<file path="src/rtl/division_controller.sv">
// rtl/division_controller.sv - sequences start/shift/load/out strobes for a restoring divider
// Optional fast divide-by-zero path enabled by DIV_CTRL_ZERO_CHECK_EN.
module division_controller #(
   parameter int WIDTH = 8
) (
   input  logic             clk,
   input  logic             rst_n,
   input  logic             req_valid,
   output logic             req_ready,
   input  logic [WIDTH-1:0] req_dividend,
   input  logic [WIDTH-1:0] req_divisor,
   output logic             start,
   output logic             shift,
   output logic             load,
   output logic             out,
   output logic [WIDTH-1:0] dividend,
   output logic [WIDTH-1:0] divisor,
   input  logic [WIDTH-1:0] dp_quotient,
   input  logic [WIDTH-1:0] dp_remainder,
   output logic             res_valid,
   output logic [WIDTH-1:0] quotient,
   output logic [WIDTH-1:0] remainder,
   output logic             div_zero
);

   localparam int CW = $clog2(WIDTH) + 1;
   localparam logic [CW-1:0] LAST_ITER = CW'(WIDTH - 1);

   typedef enum logic [2:0] {
      S_IDLE,
      S_START,
      S_SHIFT,
      S_LOAD1,
      S_LOAD2,
      S_OUT,
      S_CAPTURE,
      S_DONE
   } state_t;

   state_t           state_q, state_d;
   logic [CW-1:0]    cnt_q, cnt_d;
   logic [WIDTH-1:0] dividend_q, dividend_d;
   logic [WIDTH-1:0] divisor_q, divisor_d;
   logic [WIDTH-1:0] quotient_q, quotient_d;
   logic [WIDTH-1:0] remainder_q, remainder_d;
`ifdef DIV_CTRL_ZERO_CHECK_EN
   logic             div_zero_q, div_zero_d;
`endif

   always_ff @(posedge clk or negedge rst_n) begin
      if (!rst_n) begin
         state_q     <= S_IDLE;
         cnt_q       <= '0;
         dividend_q  <= '0;
         divisor_q   <= '0;
         quotient_q  <= '0;
         remainder_q <= '0;
`ifdef DIV_CTRL_ZERO_CHECK_EN
         div_zero_q  <= 1'b0;
`endif
      end else begin
         state_q     <= state_d;
         cnt_q       <= cnt_d;
         dividend_q  <= dividend_d;
         divisor_q   <= divisor_d;
         quotient_q  <= quotient_d;
         remainder_q <= remainder_d;
`ifdef DIV_CTRL_ZERO_CHECK_EN
         div_zero_q  <= div_zero_d;
`endif
      end
   end

   always_comb begin
      state_d     = state_q;
      cnt_d       = cnt_q;
      dividend_d  = dividend_q;
      divisor_d   = divisor_q;
      quotient_d  = quotient_q;
      remainder_d = remainder_q;
`ifdef DIV_CTRL_ZERO_CHECK_EN
      div_zero_d  = div_zero_q;
`endif
      case (state_q)
         S_IDLE: begin
            if (req_valid) begin
               dividend_d = req_dividend;
               divisor_d  = req_divisor;
               cnt_d      = '0;
               state_d    = S_START;
`ifdef DIV_CTRL_ZERO_CHECK_EN
               // Zero divisor skips the datapath entirely and reports at once.
               if (req_divisor == '0) begin
                  state_d     = S_DONE;
                  quotient_d  = '1;
                  remainder_d = req_dividend;
                  div_zero_d  = 1'b1;
               end
`endif
            end
         end
         S_START:   state_d = S_SHIFT;
         S_SHIFT:   state_d = S_LOAD1;
         S_LOAD1:   state_d = S_LOAD2;
         S_LOAD2: begin
            cnt_d   = cnt_q + 1'b1;
            state_d = (cnt_q == LAST_ITER) ? S_OUT : S_SHIFT;
         end
         S_OUT:     state_d = S_CAPTURE;
         S_CAPTURE: begin
            quotient_d  = dp_quotient;
            remainder_d = dp_remainder;
`ifdef DIV_CTRL_ZERO_CHECK_EN
            div_zero_d  = 1'b0;
`endif
            state_d     = S_DONE;
         end
         S_DONE:    state_d = S_IDLE;
         default:   state_d = S_IDLE;
      endcase
   end

   // Ready is masked by reset because the state register already reads IDLE then.
   assign req_ready = rst_n && (state_q == S_IDLE);
   assign start     = (state_q == S_START);
   assign shift     = (state_q == S_SHIFT);
   assign load      = (state_q == S_LOAD1) || (state_q == S_LOAD2);
   assign out       = (state_q == S_OUT);
   assign res_valid = (state_q == S_DONE);
   assign dividend  = dividend_q;
   assign divisor   = divisor_q;
   assign quotient  = quotient_q;
   assign remainder = remainder_q;
`ifdef DIV_CTRL_ZERO_CHECK_EN
   assign div_zero  = div_zero_q;
`else
   assign div_zero  = 1'b0;
`endif

endmodule

</file>
<file path="config.mk">
export PLATFORM = asap7
export DESIGN_NAME = division_controller
export DESIGN_NICKNAME = d
export VERILOG_FILES = /design/src/rtl/division_controller.sv
export SDC_FILE = /design/constraint.sdc
export NUM_CORES = 1
export LEC_CHECK = 0
export ABC_AREA = 1
export BUFFER_PORTS_ARGS = -buffer_cell BUFx2_ASAP7_75t_R
export CORE_ASPECT_RATIO = 0.8
export CORE_UTILIZATION = 43
export CORNER = BC
export CTS_CLUSTER_DIAMETER = 25
export CTS_CLUSTER_SIZE = 12
export DETAILED_ROUTE_END_ITERATION = 8
export PLACE_DENSITY_LB_ADDON = 0.05
export SYNTH_ARGS = -nofsm -noshare
export SYNTH_HDL_FRONTEND = slang
export SYNTH_SLANG_ARGS = --single-unit
</file>
<file path="constraint.sdc">
# times in ps, capacitances in fF
create_clock -name clk -period 220 [get_ports clk]
set_input_delay 44 -clock clk [delete_from_list [all_inputs] [get_ports clk]]
set_output_delay 44 -clock clk [all_outputs]
set_load 2 [all_outputs]
</file>
==> results of run 1 <==
## cell usage in the layout, fill, tap and decap left out, drive strengths merged
cell       netlist  routed
BUF              7      90
INV             58      59
NAND2           43      43
DFFASRHQN       39      39
TIEHI            1      39
OAI21           20      20
OA21            17      17
NOR2             6       6
AND2             4       4
AO21             3       3
AOI21            3       3
AND3             2       2
XOR2             2       2
XNOR2            1       1
TIELO            1       1
## worst min-delay path, stage by stage
cell,delay (ps)
BUFx2,10
INVx1,6
OAI21x1,6
## cells in the mapped netlist, types with 3 or more instances
cell type and instances:
AO21x1 3, AND2x2 4, NAND2x1 40, INVx2 3, BUFx6f 3, DFFASRHQNx1 39, OAI21x1 20, AOI21x1 3
INVx1 54, OA21x2 17, NAND2x2 3, NOR2x1 5
## power groups by stage
stage	clock, mW	sequential, mW	combinational (mW)
3_3_place_gp	0	0.537	0.761
4_1_cts	0.168	0.522	0.790
2_1_floorplan	0	0.531	0.576
3_5_place_dp	0	0.538	0.765
5_1_grt	0.176	0.529	0.834
6_report	0.165	0.521	0.791
## flip-flops by register name, indices dropped and copies added (netlist names)
name	flops
cnt_q	4
dividend	8
divisor	8
quotient	8
remainder	8
state_q	3
## worst min-delay path by stage
stage,startpoint,endpoint,slack [ps],cells past startpoint
final,req_divisor[6],divisor[6],12,3
after global routing,req_divisor[6],divisor[6],9,3
after CTS,req_divisor[6],divisor[6],11,3
after detailed placement,remainder[1],remainder[1],48,2
after global placement,quotient[4],quotient[4],48,2
after floorplan,rst_n,cnt_q[0],27,0
## kinds of logic (layout without fill, tap and decap cells)
| family | Yosys count | in the layout | synth area share, % |
|---|---|---|---|
| XOR/XNOR | 3 | 3 | 1.689 |
| other | 2 | 40 | 0.3071 |
| AO/OA/AOI/OAI | 43 | 43 | 16.43 |
| AND/OR/NAND/NOR | 55 | 55 | 17.71 |
| flip-flops | 39 | 39 | 51.89 |
| buffers and inverters | 65 | 149 | 11.98 |
## cell type report
cell class	instances	area [µm²]	share of cell area, %
tie	40	1.750	4.591
clock inverter	1	0.08748	0.2295
sequential	39	14.78	38.79
timing repair buffer	83	6.386	16.76
tap	52	1.516	3.979
inverter	58	2.610	6.848
clock buffer	7	0.7144	1.875
multi-input combinational	101	10.26	26.93
## routing by layer
layer,vias to the layer above,share of wire (%),track usage (%)
M5,0,7.8,3.391
M7,-,0,0
M3,112,42,10.67
M2,1046,39,13.56
M6,0,0,0
M4,48,11,3.765
M1,800,-,-
## per-stage QoR
stage | setup slack (ps) | cells | utilization [%]
floorplan | 37.76 | 245 | -
global placement | 35.79 | 369 | 57.94
detailed placement | 34.14 | 369 | 57.94
CTS | 0.4941 | 380 | 59.62
global route | -0.4512 | 381 | 59.84
finish | 7.244 | 381 | 59.84
## repair_timing
action | 4_1_cts | 5_1_grt
setup buffers | 3 | 1
resized for setup | 0 | 1
setup endpoints to repair | 1 | 1
pin swaps | 0 | 2
==> reports/results.txt, run 1 <==
status - finished, final reports clean
Final Slew Violations - 0
Sw Pwr - 580.3 µW
worst-case vdd ir drop - 0.008288 V
Die W - 11.10 µm
M2 wire length - 192 µm
final design instance area without fill - 38.11 µm²
required time of the critical path - 176 ps
r2r worst-path depth - 7
clock slew at reported path FFs - 28 ps
Skew-Pair Late Insertion Delay - 39 ps
relative contribution of combinational cells to total power - 53.5%
CP Launch Point - state_q[1]
fraction of layout cells with a size suffix above 1 - 37.69%
area of the die - 103.0 µm²
capture point of the critical path - load
critical path capture point type - primary output
Netlist Area Pre-Place - 28.49 µm²
Crit Path Max Fanout - 3
cell breakdown of the critical path - NAND2x2 -> INVx2 -> NAND2x2 -> INVx2 -> AO21x1 -> BUFx2
top-level port count - 74
Core Region - 63.69 µm²
pwr/cell area - 38,750 nW/µm²
setup TNS after final layout - 0 ps
sequential fraction of design power - 35.3%
Final Cycle Share - 96.71%
worst hold margin - 12.07 ps
Clock Path Buffers - 2
remaining global-route overflow - 0
total wire length - 498 µm
diodes inserted - 0
average wire per cell in the routed design - 1.307 µm
Post-Place Cell Area - 36.90 µm²
number of clock sinks - 39
net switching fraction of the power - 39.29%
final RePlAce weighted congestion - 0.5075
final hold vios - 0
reg-to-reg critical path endpoint - quotient[5]
synth top area cells - DFFASRHQNx1 (52%), NAND2x1 (12%), INVx1 (8.3%)
effective utilization at floorplan - 44.73%
sequential fraction of the synthesis area - 51.89%
number of global-route vias before repair - 1,988
yosys synthesis warning count - 1
actual slew at the worst max-slew pin - 103.0 ps
average vias per placed instance - 5.265
H-Tree Level Count - 2
pin count of the biggest net entering global routing - 40
slack of the worst reg-to-reg path - 39 ps
global-route wire length before repair - 837 µm
CP max stage cell - DFFASRHQNx1
Antenna Violating Nets Remaining - 0
most common flop cell mapped by yosys - DFFASRHQNx1
iteration-0 DRC count of the detailed router - 69
total number of vias - 2,006
fill cell instance count of the final layout - 411
number of maximum-capacitance constraint violations - 0
detailed-router iteration count before antenna repair - 2
Worst EP arrival - 169 ps
logic depth of the worst path, buffers included - 6
worst-case headroom to the max-slew limit - 67.80%
biggest area consumer among synthesized cells - DFFASRHQNx1
synthesized flop and latch total - 39
sum of M4 wire segment lengths after detailed routing - 56 µm
clock network fraction of design power - 11.2%
GRT Overall Usage - 6.295%
time the final worst path needs with I/O delays and setup - 212.8 ps
number of core rows - 26
beginning of the worst register-to-register path - state_q[0]
count of buffer and inverter cells on the critical path - 3
Setup violations, final - 0
mean instance size in the synthesized netlist - 0.1376 µm²
number of buffers added on ports - 72
routed wire length on M3 - 210 µm
die span in y - 9.280 µm
leakage - 17.99 nW
portion of synthesized cell area occupied by the leading cell type - 51.89%
remaining routing DRC violations - 0
CP startpoint kind - flop
post-synthesis async set-or-reset flop share - 100.0%
Final Total Pwr - 1.477 mW
Top Family by Delay on Critical Path - flip-flops
CTS buffer count - 5
clock root cell - BUFx2
Fmax achieved - 4700 MHz
Layout Area Growth over Synthesis - 33.78%
Hold-fix buffers, CTS - 0
detailed placer's ending HPWL - 389 µm
final clock skew - 3.254 ps
count of different cell masters after synthesis - 22
crit path kind - flop to primary output
net count of the finished layout - 363
Internal Power - 896.6 µW
min-delay worst type - input pin to flop
clock tree from TritonCTS - built
gate count after technology mapping - 207
crit-path max cell delay - 52 ps
(Power assumes the default switching activity.)
==> run 2, diff against run 1 <==
--- a/config.mk
+++ b/config.mk
@@ -8,7 +8,7 @@
 export ABC_AREA = 1
 export BUFFER_PORTS_ARGS = -buffer_cell BUFx2_ASAP7_75t_R
 export CORE_ASPECT_RATIO = 0.8
-export CORE_UTILIZATION = 43
+export CORE_UTILIZATION = 51
 export CORNER = BC
 export CTS_CLUSTER_DIAMETER = 25
 export CTS_CLUSTER_SIZE = 12
==> reports/results.txt, run 2 (same netlist as run 1, synthesis figures left out) <==
effective utilization at floorplan - 52.87% (was 44.73%)
remaining routing DRC violations - 0 (unchanged)
hold path startpoint - req_dividend[6] (was req_divisor[6])
slack of the worst reg-to-reg path - 42 ps (was 39 ps)
total number of vias - 1,945 (was 2,006)
pin count of the biggest net entering global routing - 40 (unchanged)
top-level port count - 74 (unchanged)
average vias per placed instance - 5.187 (was 5.265)
number of core rows - 24 (was 26)
number of buffers added on ports - 72 (unchanged)
r2r worst-path depth - 7 (unchanged)
sequential fraction of design power - 35.6% (was 35.3%)
crit path kind - flop to primary output (unchanged)
iteration-0 DRC count of the detailed router - 34 (was 69)
M2 wire length - 172 µm (was 192 µm)
area of the die - 89.94 µm² (was 103.0 µm²)
clock network fraction of design power - 10.8% (was 11.2%)
Final Slew Violations - 0 (unchanged)
clock slew at reported path FFs - 27 ps (was 28 ps)
time the final worst path needs with I/O delays and setup - 212.9 ps (was 212.8 ps)
Sw Pwr - 574.6 µW (was 580.3 µW)
required time of the critical path - 176 ps (about the same)
Fmax achieved - 4697 MHz (was 4700 MHz)
critical path capture point type - primary output (unchanged)
final hold vios - 0 (unchanged)
fill cell instance count of the final layout - 310 (was 411)
H-Tree Level Count - 2 (unchanged)
beginning of the worst register-to-register path - state_q[1] (was state_q[0])
final RePlAce weighted congestion - 0.5121 (was 0.5075)
routed wire length on M3 - 213 µm (was 210 µm)
net switching fraction of the power - 39.35% (was 39.29%)
cell breakdown of the critical path - BUFx3 -> INVx2 -> NOR2x1 -> AND2x2 -> BUFx2 (was NAND2x2 -> INVx2 -> NAND2x2 -> INVx2 -> AO21x1 -> BUFx2)
crit-path max cell delay - 53 ps (was 52 ps)
Antenna Violating Nets Remaining - 0 (unchanged)
total wire length - 476 µm (was 498 µm)
leakage - 17.56 nW (was 17.99 nW)
sink of the worst hold path - dividend[6] (was divisor[6])
CP startpoint kind - flop (unchanged)
Util after Layout - 69.99% (was 59.84%)
Top Family by Delay on Critical Path - flip-flops (unchanged)
sum of M4 wire segment lengths after detailed routing - 56 µm (unchanged)
worst-case vdd ir drop - 0.007894 V (was 0.008288 V)
fraction of layout cells with a size suffix above 1 - 37.31% (was 37.69%)
GRT Overall Usage - 6.805% (was 6.295%)
CTS buffer count - 5 (unchanged)
Core Region - 53.89 µm² (was 63.69 µm²)
diodes inserted - 0 (unchanged)
Final Cycle Share - 96.77% (was 96.71%)
min-delay worst type - input pin to flop (unchanged)
setup TNS after final layout - 0 ps (unchanged)
CP max stage cell - DFFASRHQNx1 (unchanged)
remaining global-route overflow - 0 (unchanged)
Clock Path Buffers - 2 (unchanged)
Worst EP arrival - 169 ps (about the same)
count of buffer and inverter cells on the critical path - 3 (unchanged)
most frequent standard cell in the layout excluding fill and tap cells - BUFx2 (unchanged)
global-route wire length before repair - 798 µm (was 837 µm)
worst-case headroom to the max-slew limit - 72.97% (was 67.80%)
commonest cells after routing, fill and taps aside - BUFx2 (78), INVx1 (54), NAND2x1 (39), DFFASRHQNx1 (39), TIEHIx1 (39) (was BUFx2 (77), INVx1 (54), NAND2x1 (39), DFFASRHQNx1 (39), TIEHIx1 (39))
detailed-router iteration count before antenna repair - 2 (unchanged)
pwr/cell area - 38,710 nW/µm² (was 38,750 nW/µm²)
number of maximum-capacitance constraint violations - 0 (unchanged)
die span in y - 8.685 µm (was 9.280 µm)
number of clock sinks - 39 (unchanged)
Hold-fix buffers, CTS - 0 (unchanged)
CP Launch Point - state_q[0] (was state_q[1])
reg-to-reg critical path endpoint - divisor[6] (was quotient[5])
WHS Path Cells - 3 (unchanged)
clock root cell - BUFx2 (unchanged)
highest metal used - M5 (unchanged)
net count of the finished layout - 361 (was 363)
number of global-route vias before repair - 1,906 (was 1,988)
final clock skew - 3.400 ps (was 3.254 ps)
average wire per cell in the routed design - 1.269 µm (was 1.307 µm)
clock tree from TritonCTS - built (unchanged)
actual slew at the worst max-slew pin - 86.49 ps (was 103.0 ps)
relative contribution of combinational cells to total power - 53.6% (was 53.5%)
Crit Path Max Fanout - 3 (unchanged)
Die W - 10.36 µm (was 11.10 µm)
Setup violations, final - 0 (unchanged)
detailed placer's ending HPWL - 374.6 µm (was 389 µm)
status - finished, final reports clean (unchanged)
Skew-Pair Late Insertion Delay - 38 ps (was 39 ps)
Internal Power - 885.6 µW (was 896.6 µW)
multi-input logic area - 10.26 µm² (unchanged)
setup repair after global routing missed its margin - no
area taken by flip-flops and latches - 14.78 µm² (unchanged)
Layout Area Growth over Synthesis - 32.40% (was 33.78%)
[run 2: stage by stage]
step	hold WS [ps]	std cells	worst slack [ps]	cell area (µm²)	total power, mW
finish	12.21	375	7.115	37.72	1.460
global placement	47.47	363	24.99	36.55	1.289
detailed placement	47.83	363	22.07	36.55	1.294
floorplan	27.10	245	37.76	30.15	1.107
global route	10.04	375	0.05695	37.72	1.517
CTS	12.06	375	5.492	37.72	1.472
[run 2: worst max-delay path by stage]
stage                     slack [ps]  cells after the start    end
after floorplan                   38                      5   load
after global placement            25                      6   load
after detailed placement          22                      6   load
after CTS                          5                      5  shift
after global routing            0.06                      5  shift
final                              7                      5  shift
[run 2: repair_timing]
item / CTS / global route
setup buffers: 4 / 0
setup endpoints to repair: 1 / 0
resized for setup: 1 / 0
[run 2: per-layer routing]
layer	global-route usage [%]	vias up
M1	-	796
M2	13.45	984
M3	12.50	120
M4	4.211	45
M5	3.565	0
M6	0	0
M7	0	-
[run 2: power by group through the flow]
stage	Combinational, mW	Sequential, mW	Clock, mW
2_1_floorplan	0.576	0.531	0
6_report	0.783	0.519	0.158
4_1_cts	0.791	0.520	0.161
3_5_place_dp	0.761	0.534	0
3_3_place_gp	0.757	0.532	0
5_1_grt	0.822	0.527	0.168
[run 2: tightest hold or removal path, cell delays in order]
cell	delay, ps
BUFx2	10
INVx1	6
OAI21x1	6
[run 2: area by class of cell]
cell class / count / area share, %
flip-flops and latches: 39 / 39.20
tie cells: 40 / 4.639
multi-input cells: 101 / 27.21
inverters: 58 / 6.919
clock buffers: 7 / 1.778
clock inverters: 1 / 0.2319
well taps: 48 / 3.711
repair buffers: 81 / 16.31
==> run 3, diff against run 2 <==
--- a/config.mk
+++ b/config.mk
@@ -14,6 +14,7 @@
 export CTS_CLUSTER_SIZE = 12
 export DETAILED_ROUTE_END_ITERATION = 8
 export PLACE_DENSITY_LB_ADDON = 0.05
+export SETUP_SLACK_MARGIN = 10.0
 export SYNTH_ARGS = -nofsm -noshare
 export SYNTH_HDL_FRONTEND = slang
 export SYNTH_SLANG_ARGS = --single-unit
==> constraint.sdc (replaced) <==
# times in ps, capacitances in fF
create_clock -name clk -period 230 [get_ports clk]
set_input_delay 46 -clock clk [delete_from_list [all_inputs] [get_ports clk]]
set_output_delay 46 -clock clk [all_outputs]
set_load 2 [all_outputs]
==> reports/results.txt, run 3 (same netlist as run 1, synthesis figures left out) <==
fraction of layout cells with a size suffix above 1 - 37.99% (was 37.31%)
number of global-route vias before repair - 1,902 (was 1,906)
Final Total Pwr - 1.423 mW (was 1.460 mW)
pwr/cell area - 37,430 nW/µm² (was 38,710 nW/µm²)
r2r worst-path depth - 5 (was 7)
detailed-router iteration count before antenna repair - 2 (unchanged)
net count of the finished layout - 364 (was 361)
required time of the critical path - 184 ps (was 176 ps)
area of the die - 89.94 µm² (unchanged)
M2 wire length - 186 µm (was 172 µm)
final clock skew - 1.863 ps (was 3.400 ps)
CP Launch Point - state_q[0] (unchanged)
number of clock sinks - 39 (unchanged)
time the final worst path needs with I/O delays and setup - 214.1 ps
Fmax achieved - 4670 MHz
sequential fraction of design power - 35.0% (was 35.6%)
sum of M4 wire segment lengths after detailed routing - 57 µm (was 56 µm)
number of core rows - 24 (unchanged)
Hold-fix buffers, CTS - 0 (unchanged)
diodes inserted - 0 (unchanged)
most frequent standard cell in the layout excluding fill and tap cells - BUFx2 (unchanged)
Crit Path Max Fanout - 4 (was 3)
crit path kind - flop to primary output (unchanged)
beginning of the worst register-to-register path - state_q[0] (was state_q[1])
CP startpoint kind - flop (unchanged)
Final Cycle Share - 93.09%
area taken by flip-flops and latches - 14.78 µm² (unchanged)
clock slew at reported path FFs - 25 ps (was 27 ps)
H-Tree Level Count - 2 (unchanged)
pin count of the biggest net entering global routing - 40 (unchanged)
Layout Area Growth over Synthesis - 33.42% (was 32.40%)
actual slew at the worst max-slew pin - 112.3 ps (was 86.49 ps)
final RePlAce weighted congestion - 0.5154 (was 0.5121)
WHS Path Cells - 3 (unchanged)
Internal Power - 866.6 µW (was 885.6 µW)
min-delay worst type - input pin to flop (unchanged)
highest metal used - M5 (unchanged)
Core Region - 53.89 µm² (unchanged)
iteration-0 DRC count of the detailed router - 63 (was 34)
Die W - 10.36 µm (unchanged)
number of maximum-capacitance constraint violations - 0 (unchanged)
clock tree from TritonCTS - built (unchanged)
crit-path max cell delay - 52 ps (was 53 ps)
cell breakdown of the critical path - NAND2x2 -> INVx3 -> NAND2x2 -> INVx2 -> AO21x1 -> BUFx2 (was BUFx3 -> INVx2 -> NOR2x1 -> AND2x2 -> BUFx2)
number of buffers added on ports - 72 (unchanged)
relative contribution of combinational cells to total power - 54.0% (was 53.6%)
die span in y - 8.685 µm (unchanged)
total number of vias - 2,005 (was 1,945)
fill cell instance count of the final layout - 334 (was 310)
global-route wire length before repair - 825 µm (was 798 µm)
slack of the worst reg-to-reg path - 39 ps (was 42 ps)
Setup violations, final - 0 (unchanged)
GRT Overall Usage - 7.014% (was 6.805%)
Skew-Pair Late Insertion Delay - 37 ps (was 38 ps)
Final Slew Violations - 0 (unchanged)
Worst EP arrival - 168 ps (was 169 ps)
status - finished, final reports clean (unchanged)
placed cell count - 360 (was 363)
total wire length - 507 µm (was 476 µm)
average vias per placed instance - 5.318 (was 5.187)
logic depth of the worst path, buffers included - 6 (was 5)
count of buffer and inverter cells on the critical path - 3 (unchanged)
remaining global-route overflow - 0 (unchanged)
top-level port count - 74 (unchanged)
Top Family by Delay on Critical Path - flip-flops (unchanged)
clock root cell - BUFx2 (unchanged)
commonest cells after routing, fill and taps aside - BUFx2 (77), INVx1 (54), NAND2x1 (39), DFFASRHQNx1 (39), TIEHIx1 (39) (was BUFx2 (78), INVx1 (54), NAND2x1 (39), DFFASRHQNx1 (39), TIEHIx1 (39))
Sw Pwr - 556.0 µW (was 574.6 µW)
Final Instance Count excl. Fillers - 377 (was 375)
detailed placer's ending HPWL - 383.1 µm (was 374.6 µm)
Antenna Violating Nets Remaining - 0 (unchanged)
CTS buffer count - 5 (unchanged)
critical path capture point type - primary output (unchanged)
hold path startpoint - req_dividend[4] (was req_dividend[6])
CP max stage cell - DFFASRHQNx1 (unchanged)
multi-input logic area - 10.32 µm² (was 10.26 µm²)
setup repair after global routing missed its margin - yes (was no)
remaining routing DRC violations - 0 (unchanged)
routed wire length on M3 - 227 µm (was 213 µm)
worst-case headroom to the max-slew limit - 64.90% (was 72.97%)
setup TNS after final layout - 0 ps (unchanged)
Clock Path Buffers - 2 (unchanged)
worst-case vdd ir drop - 0.009187 V (was 0.007894 V)
final hold vios - 0 (unchanged)
most frequent cell on the critical path - NAND2x2
net switching fraction of the power - 39.08% (was 39.35%)
average wire per cell in the routed design - 1.345 µm (was 1.269 µm)
clock network fraction of design power - 11.0% (was 10.8%)
effective utilization at floorplan - 52.87% (unchanged)
leakage - 17.91 nW (was 17.56 nW)
-- run 3: metrics by stage --
stage	utilization, %	cell area (µm²)	worst slack, ps	hold WS (ps)
4_1_cts	69.43	37.41	10.05	15.29
2_1_floorplan	-	30.15	45.76	29.10
3_3_place_gp	67.23	36.23	30.93	47.51
3_5_place_dp	67.23	36.23	27.50	47.85
6_report	70.54	38.01	15.88	15.86
5_1_grt	70.54	38.01	8.783	13.71
-- run 3: tightest hold or removal path, delay by kind of cell --
family                 cells  cell delay [ps]
AOI/OAI and AO/OA          1                6
buffers and inverters      2               17
-- run 3: what timing repair did --
action	4_1_cts	5_1_grt
endpoints found under the setup margin	1	2
pin swaps	1	2
resized for setup	1	2
setup buffers	4	6
-- run 3: layout make-up --
type | count | area share (%)
Clock buffer | 7 | 2.033
Tie cell | 40 | 4.603
Inverter | 58 | 6.904
Tap cell | 48 | 3.682
Multi-Input combinational cell | 101 | 27.16
Timing Repair Buffer | 84 | 16.72
Sequential cell | 39 | 38.90
-- run 3: layer usage --
metal,global-route usage (%),up-vias
M1,-,801
M2,15.18,1031
M3,12.22,128
M4,3.945,45
M5,3.518,0
M6,0,0
M7,0,-
-- run 3: worst paths after layout --
| check | to |
|---|---|
| setup / recovery | load |
| hold / removal | dividend[4] |
| setup reg to reg | remainder[2] |
| hold reg to reg | quotient[0] |
| max in group asynchronous | state_q[0] |
| min in group asynchronous | cnt_q[3] |
-- run 3: power by group through the flow --
stage | logic (mW) | registers (mW) | clock network (mW)
floorplan | 0.551 | 0.508 | 0
global placement | 0.708 | 0.513 | 0
detailed placement | 0.712 | 0.516 | 0
CTS | 0.747 | 0.499 | 0.158
global route | 0.803 | 0.505 | 0.166
finish | 0.768 | 0.498 | 0.157
